## src/rtl/timestamp_capture_pkg.sv

```systemverilog
// ----------------------------------------------------------------------------
// timestamp_pkg
// Shared constants and helpers for the timestamp capture slice.
//   DROP_W   : width of the saturating dropped-event counter
//   ts_width : width of a captured timestamp word ({epoch, count})
// ----------------------------------------------------------------------------
package timestamp_pkg;

   localparam int DROP_W = 8;

   // Timestamp word is the epoch (wrap count) concatenated above the raw count.
   function automatic int ts_width(input int epoch_w, input int width);
      return epoch_w + width;
   endfunction

endpackage

```

## src/rtl/timestamp_capture_ts_fifo.sv

```systemverilog
// ----------------------------------------------------------------------------
// ts_fifo
// Synchronous single-clock FIFO holding captured timestamps.
//   clk, rst_n  : clock, asynchronous active-low reset
//   i_push      : write i_wdata (ignored when full unless popping this cycle)
//   i_wdata     : data to write
//   i_pop       : consume head (ignored when empty)
//   o_rdata     : current head, combinational read of the storage
//   o_full      : level == DEPTH
//   o_empty     : level == 0
//   o_level     : registered occupancy, 0..DEPTH
// Read-first: on a simultaneous push and pop at full the write lands in the
// slot the head is leaving; the old head is still presented during that cycle.
// ----------------------------------------------------------------------------
module ts_fifo #(
   parameter int DATA_W = 16,
   parameter int DEPTH  = 4
) (
   input  logic                       clk,
   input  logic                       rst_n,
   input  logic                       i_push,
   input  logic [DATA_W-1:0]          i_wdata,
   input  logic                       i_pop,
   output logic [DATA_W-1:0]          o_rdata,
   output logic                       o_full,
   output logic                       o_empty,
   output logic [$clog2(DEPTH):0]     o_level
);

   localparam int AW = $clog2(DEPTH);
   localparam int LW = AW + 1;

   logic [DATA_W-1:0] r_mem [DEPTH];
   logic [AW-1:0]     r_wptr;
   logic [AW-1:0]     r_rptr;
   logic [LW-1:0]     r_level;

   logic              w_push;
   logic              w_pop;

   assign o_full  = (r_level == LW'(DEPTH));
   assign o_empty = (r_level == '0);
   assign o_level = r_level;
   assign o_rdata = r_mem[r_rptr];

   // Qualified strobes: a pop frees a slot in the same cycle, so a push at
   // full is accepted when paired with a pop.
   assign w_pop  = i_pop & ~o_empty;
   assign w_push = i_push & (~o_full | w_pop);

   // Storage is reset so the head reads as zero after reset.
   always_ff @(posedge clk or negedge rst_n) begin
      if (!rst_n) begin
         for (int i = 0; i < DEPTH; i++) r_mem[i] <= '0;
      end else if (w_push) begin
         r_mem[r_wptr] <= i_wdata;
      end
   end

   // DEPTH is a power of two, so pointers wrap naturally.
   always_ff @(posedge clk or negedge rst_n) begin
      if (!rst_n) begin
         r_wptr <= '0;
         r_rptr <= '0;
      end else begin
         if (w_push) r_wptr <= r_wptr + AW'(1);
         if (w_pop)  r_rptr <= r_rptr + AW'(1);
      end
   end

   always_ff @(posedge clk or negedge rst_n) begin
      if (!rst_n) begin
         r_level <= '0;
      end else begin
         case ({w_push, w_pop})
            2'b10:   r_level <= r_level + LW'(1);
            2'b01:   r_level <= r_level - LW'(1);
            default: r_level <= r_level;
         endcase
      end
   end

endmodule

```

## src/rtl/timestamp_capture.sv

```systemverilog
// ----------------------------------------------------------------------------
// timestamp_capture
// Extends an upstream free-running counter into a wider timestamp using an
// epoch (wrap) register, and queues {epoch, count} on each rising edge of
// i_event_in for a valid/ready consumer.
//   clk, rst_n      : clock (counter domain), asynchronous active-low reset
//   i_count         : current counter value
//   i_overflow      : counter wrap strobe (count at MAX with enable)
//   i_event_in      : synchronous event line, captured on rising edge
//   i_epoch_clear   : clear epoch (wins over i_overflow)
//   i_stats_clear   : clear o_dropped (wins over a coincident drop)
//   o_ts_valid      : FIFO head valid
//   i_ts_ready      : consumer accepts head
//   o_ts_data       : FIFO head {epoch, count}
//   o_level         : FIFO occupancy
//   o_dropped       : events lost to a full FIFO, saturating
// ----------------------------------------------------------------------------
module timestamp_capture
   import timestamp_pkg::*;
#(
   parameter int WIDTH   = 8,
   parameter int EPOCH_W = 8,
   parameter int DEPTH   = 4
) (
   input  logic                                clk,
   input  logic                                rst_n,
   input  logic [WIDTH-1:0]                    i_count,
   input  logic                                i_overflow,
   input  logic                                i_event_in,
   input  logic                                i_epoch_clear,
   input  logic                                i_stats_clear,
   output logic                                o_ts_valid,
   input  logic                                i_ts_ready,
   output logic [ts_width(EPOCH_W, WIDTH)-1:0] o_ts_data,
   output logic [$clog2(DEPTH):0]              o_level,
   output logic [DROP_W-1:0]                   o_dropped
);

   localparam int TS_W = ts_width(EPOCH_W, WIDTH);

   logic [EPOCH_W-1:0] r_epoch;
   logic               r_event_q;
   logic [DROP_W-1:0]  r_dropped;

   logic               w_edge;
   logic               w_pop;
   logic               w_push;
   logic               w_drop;
   logic               w_full;
   logic               w_empty;
   logic [TS_W-1:0]    w_sample;

   // ---------------------------------------------------------------- epoch
   always_ff @(posedge clk or negedge rst_n) begin
      if (!rst_n)             r_epoch <= '0;
      else if (i_epoch_clear) r_epoch <= '0;
      else if (i_overflow)    r_epoch <= r_epoch + EPOCH_W'(1);
   end

   // ---------------------------------------------------------- edge detect
   // Resets high so a line already asserted when reset releases is not
   // mistaken for a fresh event.
   always_ff @(posedge clk or negedge rst_n) begin
      if (!rst_n) r_event_q <= 1'b1;
      else        r_event_q <= i_event_in;
   end

   assign w_edge = i_event_in & ~r_event_q;

   // Sample uses the pre-update epoch, so the overflow cycle pairs
   // count=MAX with the old epoch and the pair stays monotonic.
   assign w_sample = {r_epoch, i_count};

   // ------------------------------------------------------- push/pop gating
   assign w_pop  = o_ts_valid & i_ts_ready;
   assign w_push = w_edge & (~w_full | w_pop);
   assign w_drop = w_edge & w_full & ~w_pop;

   // ------------------------------------------------------- drop counter
   always_ff @(posedge clk or negedge rst_n) begin
      if (!rst_n)             r_dropped <= '0;
      else if (i_stats_clear) r_dropped <= '0;
      else if (w_drop && (r_dropped != {DROP_W{1'b1}}))
                              r_dropped <= r_dropped + DROP_W'(1);
   end

   assign o_dropped = r_dropped;

   // ---------------------------------------------------------------- FIFO
   ts_fifo #(
      .DATA_W (TS_W),
      .DEPTH  (DEPTH)
   ) u_fifo (
      .clk     (clk),
      .rst_n   (rst_n),
      .i_push  (w_push),
      .i_wdata (w_sample),
      .i_pop   (w_pop),
      .o_rdata (o_ts_data),
      .o_full  (w_full),
      .o_empty (w_empty),
      .o_level (o_level)
   );

   assign o_ts_valid = ~w_empty;

endmodule

```

## config.mk

```make
export PLATFORM = asap7
export DESIGN_NAME = timestamp_capture
export DESIGN_NICKNAME = d
export VERILOG_FILES = /design/src/rtl/timestamp_capture_pkg.sv /design/src/rtl/timestamp_capture_ts_fifo.sv /design/src/rtl/timestamp_capture.sv
export SDC_FILE = /design/constraint.sdc
export NUM_CORES = 1
export LEC_CHECK = 0
export ABC_AREA = 1
export BUFFER_PORTS_ARGS = -buffer_cell BUFx2_ASAP7_75t_R
export CORE_AREA = 1 1 11.5 13.7
export CORNER = BC
export DETAILED_ROUTE_END_ITERATION = 8
export DIE_AREA = 0 0 12.5 14.7
export PLACE_DENSITY = 0.81
export SLEW_MARGIN = 20
export SYNTH_ARGS = -nofsm -noshare
export SYNTH_HDL_FRONTEND = slang
export SYNTH_SLANG_ARGS = --single-unit
```

## constraint.sdc

```tcl
# times in ps, capacitances in fF
create_clock -name clk -period 170 [get_ports clk]
set_input_delay 8.5 -clock clk [delete_from_list [all_inputs] [get_ports clk]]
set_output_delay 8.5 -clock clk [all_outputs]
set_load 10 [all_outputs]
```

==> summary.md, run 1 <==
| Metric | Value |
|---|---|
| Power Density | 51,320 nW/um^2 |
| Critical setup path kind | flip-flop to output port |
| Slew HR | 76.97% |
| PortBufs | 42 |
| # Max-Cap Violations | 0 |
| Total gr overflow | 0 |
| Final nets | 716 |
| Die W | 12.50 um |
| Worst-path maximum fanout | 9 |
| Die height | 14.70 um |
| Post-synth top flop | DFFASRHQNx1 |
| Dpl hpwl | 997.3 um |
| Post-Syn Instances | 468 |
| Required @ worst endpoint | 162 ps |
| Async S/R FF share, synth | 100.0% |
| Vias in the first global route | 5,179 |
| Yosys warning count | 1 |
| Period utilization | 125.1% |
| Violated checks | setup timing |
| CTS tree | built |
| Arrival time at the worst endpoint | 204 ps |
| Clock transition at path regs | 21 ps |
| Min-delay worst type | primary input to flip-flop |
| Synth-to-Final Area Change | 34.04% |
| Setup WS post-layout | -42.63 ps |
| Tot Pwr | 4.747 mW |
| Least-Margin Pin Slew | 73.69 ps |
| Area of the multi-input gates | 31.68 um^2 |
| Lkg Pwr | 47.34 nW |
| Final setup viols | 92 |
| Root Buffer | BUFx4 |
| Library cells used by synthesis | 29 |
| Yosys reg bits | 88 |
| Initial Util | 53.31% |
| Largest net degree at the start of global routing | 35 |
| GR Util M3 | 24.21% |
| Synth top area cells | DFFASRHQNx1, AO21x1, OAI21x1 |
| Clk_skew | 3.700 ps |
| Cell Area, Synth | 69.01 um^2 |
| CP endpoint kind | output port |
| Clk Latency, worst-skew pair | 49 ps |
| Fin. max-slew vios | 0 |
| GR Layer Usage M2 | 21.63% |
| Core box area | 129.4 um^2 |
| FMAX | 4703 MHz |
| Sequential Area | 33.36 um^2 |
| Total track usage | 10.58% |
| DR vias | 5,326 |
| Pre-CTS setup slack | -8.740 ps |
| Share of cells above drive strength 1 | 31.44% |
| Mean post-synth cell area | 0.1475 um^2 |
| H-tree levels | 3 |
| Clk sinks | 88 |
| Clock buffer depth | 2 |
| Antenna viol nets, final | 0 |
| Number of clock buffers inserted by TritonCTS | 9 |
| Post-synthesis sequential area ratio | 48.34% |
| Most Crowded Layer GR | M3 |
| M4 Track Usage GR | 2.384% |
| # DRC | 0 |
| DR WL/cell | 1.922 um |
| Die area | 183.8 um^2 |
| Ant. Diodes | 0 |
| Final hold violation count | 0 |
| Top cell type's share of synthesized area | 48.34% |
| GPL Wtd Cong | 0.5369 |
| IO Count | 43 |
| RSZ-0062 raised after global routing | true |
| Status | finished, violations left |
| First-pass detailed-route iteration total | 4 |
| Core Rows | 46 |
| Final WL | 1.534 mm |
| Peak supply drop | 22.46 mV |
| Starting DRT DRC Count | 124 |
| First-pass GRT wire length | 2.473 mm |
| Post-DR vias/cell | 6.674 |
| Startpoint Class | flip-flop |
| Post-synth top area cell | DFFASRHQNx1 |
| FILL cells | 592 |
| Post-layout min period | 212.6 ps |
[power breakdown]
part	leakage [nW]	internal [mW]	total (mW)	switching (mW)
logic	36.3	1.35	3.01	1.66
registers	9.56	1.05	1.22	0.170
clock network	1.47	0.238	0.511	0.272
[area by class of cell]
cell class | instances | area share (%)
flip-flops and latches | 88 | 36.07
clock inverters | 3 | 0.2995
tie cells | 88 | 4.161
clock buffers | 13 | 1.702
multi-input cells | 307 | 34.25
repair buffers | 168 | 18.65
well taps | 92 | 2.900
inverters | 39 | 1.970
[synthesized netlist by cell type (4+ instances only)]
library cell    n
NAND2x2         5
NAND3x1         5
BUFx2          25
DFFASRHQNx1    88
XOR2x2          6
INVx1          37
NAND2x1        33
OAI21x1        74
AOI21x1        10
BUFx3           6
AO21x1        137
AND3x1          4
NOR2x1         18
[placed cells by master (no fill, tap or decap), types with 2 or more instances in the layout]
cell	Yosys	final
NOR2x1	18	17
INVx1	37	34
NAND2x1	33	24
BUFx6f	2	54
OAI21x1	74	74
BUFx8	0	2
DFFASRHQNx1	88	88
NOR2x2	2	4
NAND2x2	5	14
BUFx4f	0	3
BUFx4	0	9
XOR2x2	6	6
NAND3x1	5	4
TIEHIx1	1	88
AND3x1	4	4
AND2x2	2	2
BUFx3	6	51
AO21x1	137	135
BUFx2	25	60
INVx2	1	3
AO21x2	1	3
AOI21x1	10	11
INVx4	1	3
[flip-flops by register name, indices dropped and copies added (netlist names)]
signal and count:
u_fifo.r_mem 64, o_dropped 8, r_epoch 8, u_fifo.o_level 3
u_fifo.r_rptr 2, u_fifo.r_wptr 2, r_event_q 1
[worst paths after layout]
kind	from	endpoint	slack [ps]	cells past startpoint
min reg2reg	u_fifo.r_mem[36]	u_fifo.r_mem[36]	46	2
max in group asynchronous	rst_n	r_event_q	129	5
max reg2reg	u_fifo.o_level[0]	u_fifo.r_mem[54]	-15	7
min in group asynchronous	rst_n	u_fifo.r_mem[6]	10	5
min	i_count[2]	u_fifo.r_mem[50]	3	5
max	u_fifo.r_rptr[1]	o_ts_data[14]	-43	6
[routing by layer]
metal | vias up | wire [um]
M7 | - | 0
M6 | 0 | 0
M5 | 0 | 42
M4 | 40 | 166
M3 | 385 | 879
M2 | 2946 | 445
M1 | 1955 | -
[per-stage QoR]
step / cell area, um^2 / instances / hold WS (ps) / TNS [ps] / util [%]
4_1_cts: 90.47 / 783 / 2.602 / -1073 / 69.89
5_1_grt: 92.50 / 798 / 1.805 / -1883 / 71.46
3_5_place_dp: 81.90 / 712 / 10.98 / -330.5 / 63.27
2_1_floorplan: 73.32 / 555 / -17.29 / -1041 / -
6_report: 92.50 / 798 / 3.094 / -1321 / 71.46
3_3_place_gp: 81.90 / 712 / 10.93 / -205.9 / 63.27
[critical path, stage by stage, from the launching register on]
cell	delay, ps
DFFASRHQNx1	48
BUFx3	23
BUFx12f	15
AO21x1	17
AO21x2	22
NAND2x2	9
BUFx6f	17
[cells by family (layout without fill, tap and decap cells)]
logic type      after synthesis  in the layout  share of synthesized area (%)
compound gates              225            226                          32.28
flops                        88             88                          48.34
buf+inv                      74            223                          7.141
simple gates                 73             74                          10.54
xor+xnor                      7              7                          1.627
other cells                   1             88                        0.06338
[repair_timing]
item,in CTS,in global routing
endpoints found under the hold margin,77,0
pin swaps,26,17
setup buffers,10,12
hold buffers,37,0
resized for setup,85,22
cloned,8,3
setup endpoints to repair,86,93
Power figures use the tool's default switching activity.
==> run 2, diff against run 1 <==
==> constraint.sdc (replaced) <==
# times in ps, capacitances in fF
create_clock -name clk -period 170 [get_ports clk]
set_input_delay 8.5 -clock clk [delete_from_list [all_inputs] [get_ports clk]]
set_output_delay 8.5 -clock clk [all_outputs]
set_load 1 [all_outputs]
==> run 2 against run 1 <==
Compared with the run above: the flow still finishes with violations (setup timing); fmax grew 6.5%; die area is the same; critical path depth unchanged; sequential share of layout area grew 1.8 points; flip-flop and latch count did not move; critical endpoint is now o_ts_data[5]; largest power group unchanged.
==> summary.md, run 2 (synthesis results as in run 1) <==
| Metric | Value |
|---|---|
| Status | finished, violations left |
| Pre-CTS setup slack | -5.323 ps (+3.417 ps) |
| Power Density | 42,950 nW/um^2 (-16%) |
| First-pass detailed-route iteration total | 3 (-1) |
| Die height | 14.70 um (unchanged) |
| Share of cells above drive strength 1 | 28.03% (-3.4 points) |
| Top sig layer | M5 |
| Min-delay worst type | primary input to asynchronous set/reset pin |
| Clk_skew | 3.306 ps (-0.3941 ps) |
| Final hold violation count | 0 (unchanged) |
| Initial Util | 53.31% (unchanged) |
| H-tree levels | 3 (unchanged) |
| Finished layout cell area | 88.05 um^2 (-4.8%) |
| Lkg Pwr | 42.28 nW (-11%) |
| # Max-Cap Violations | 0 (unchanged) |
| Layout Cells excl Fill | 777 (-2.6%) |
| Worst-path maximum fanout | 18 (+9) |
| Core Rows | 46 (unchanged) |
| PortBufs | 42 (unchanged) |
| Die W | 12.50 um (unchanged) |
| # DRC | 0 (unchanged) |
| Total gr overflow | 0 (unchanged) |
| Total track usage | 9.959% (-0.62 points) |
| Violated checks | setup timing |
| Final nets | 695 (-2.9%) |
| Commonest cells after routing, fill and taps aside | AO21x1, DFFASRHQNx1, TIEHIx1 |
| Required @ worst endpoint | 162 ps (about the same) |
| FILL cells | 623 (+5.2%) |
| Period utilization | 117.4% (-7.7 points) |
| R2R Setup Slk | -13 ps (+2 ps) |
| Reg-to-reg endpoint | u_fifo.r_mem[10] |
| Antenna viol nets, final | 0 (unchanged) |
| Dpl hpwl | 969.3 um (-2.8%) |
| Least-Margin Pin Slew | 67.11 ps (-6.579 ps) |
| Peak supply drop | 19.14 mV (-15%) |
| Die area | 183.8 um^2 (unchanged) |
| Synth-to-Final Area Change | 27.59% |
| FF-to-FF Start | u_fifo.o_level[0] |
| RSZ-0062 raised after global routing | true |
| Final setup viols | 89 (-3.3%) |
| Routed wl M4 | 174 um (+4.8%) |
| Core box area | 129.4 um^2 (unchanged) |
| DR WL M3 | 796 um (-9.4%) |
| DR vias | 5,137 (-3.5%) |
| Largest net degree at the start of global routing | 35 (unchanged) |
| Placed cells | 707 (-0.70%) |
| First-pass GRT wire length | 2.333 mm (-5.7%) |
| Root Buffer | BUFx4 |
| Largest Register | u_fifo.r_mem |
| Slew HR | 79.03% (+2.1 points) |
| Placed inst area | 80.90 um^2 (-1.2%) |
| Post-DR vias/cell | 6.611 (-0.94%) |
| R2R depth | 7 (unchanged) |
| Final WL | 1.427 mm (-7.0%) |
| Starting DRT DRC Count | 105 (-15%) |
| Max FFs per register | 64 (unchanged) |
| Post-layout min period | 199.6 ps (-13.03 ps) |
| Routed M2 length | 425 um (-4.5%) |
| Fin. max-slew vios | 0 (unchanged) |
| DR WL/cell | 1.837 um (-4.5%) |
| Critical setup path kind | flip-flop to output port |
| IO Count | 43 (unchanged) |
| Clock transition at path regs | 18 ps (-3 ps) |
| Setup WS post-layout | -29.60 ps (+13.03 ps) |
| Clk sinks | 88 (unchanged) |
| FMAX | 5010 MHz (+6.5%) |
| CP endpoint kind | output port |
| Startpoint Class | flip-flop |
| Clock buffer depth | 2 (unchanged) |
| Number of clock buffers inserted by TritonCTS | 9 (unchanged) |
| Ant. Diodes | 0 (unchanged) |
| GPL Wtd Cong | 0.5398 (+0.54%) |
| Vias in the first global route | 5,001 (-3.4%) |
| CTS tree | built |
| Most common cell after layout, fill and taps aside | AO21x1 |
| Clk Latency, worst-skew pair | 47 ps (about the same) |
| Arrival time at the worst endpoint | 191 ps (-13 ps) |
run 2: cell count changes in the layout (fill, tap and decap cells not counted), sizes merged:
cell	delta
BUF	-19
AOI21	-1
INV	-1
run 2: power breakdown:
group | switching [mW] | total [mW] | internal (mW)
registers | 0.168 | 1.22 | 1.05
clock network | 0.252 | 0.473 | 0.221
logic | 1.03 | 2.09 | 1.06
total | 1.45 | 3.78 | 2.33
run 2: critical path, cell delays in order, from the launching register on:
cell	delay (ps)
DFFASRHQNx1	52
INVx2	11
BUFx6f	19
AO21x1	18
AO21x1	17
NAND2x1	8
BUFx2	14
run 2: repair_timing:
item                                    4_1_cts  5_1_grt
pin swaps                                    20       15
gates resized for setup                      38        7
endpoints found under the setup margin       83       92
endpoints found under the hold margin        65        0
gates cloned                                  6        0
setup buffers                                 5        7
hold buffers                                 36        0
run 2: cell type report:
| type | instances | area [um^2] | share of cell area [%] |
|---|---|---|---|
| Tie cell | 88 | 3.849 | 4.372 |
| Timing Repair Buffer | 148 | 13.54 | 15.38 |
| Inverter | 39 | 1.793 | 2.037 |
| Multi-Input combinational cell | 306 | 31.13 | 35.35 |
| Clock inverter | 2 | 0.1458 | 0.1656 |
| Sequential cell | 88 | 33.36 | 37.89 |
| Tap cell | 92 | 2.683 | 3.047 |
| Clock buffer | 14 | 1.545 | 1.755 |
run 2: worst max-delay path by stage:
| stage | from | endpoint | cells past startpoint |
|---|---|---|---|
| after floorplan | u_fifo.o_level[0] | u_fifo.r_mem[5] | 7 |
| after global placement | u_fifo.o_level[0] | u_fifo.r_mem[55] | 7 |
| after detailed placement | u_fifo.o_level[0] | u_fifo.r_mem[21] | 7 |
| after CTS | u_fifo.r_rptr[1] | o_ts_data[14] | 6 |
| after global routing | u_fifo.r_rptr[1] | o_ts_data[5] | 6 |
| final | u_fifo.r_rptr[1] | o_ts_data[5] | 6 |
run 2: layer usage:
metal | vias up | global-route usage (%)
M4 | 33 | 2.250
M1 | 1911 | -
M7 | - | 0
M5 | 0 | 2.573
M6 | 0 | 0
M2 | 2830 | 20.93
M3 | 363 | 22.44
run 2: per-stage QoR:
step                      setup TNS, ps  hold WS [ps]  power [mW]  util [%]
after floorplan                   -1033        -17.29       2.703         -
after global placement           -179.4         11.55       3.100     62.50
after detailed placement         -260.3         11.56       3.136     62.50
after CTS                        -904.1         1.089       3.750     67.30
after global routing              -1628         2.631       3.904     68.02
final                             -1092         2.167       3.781     68.02
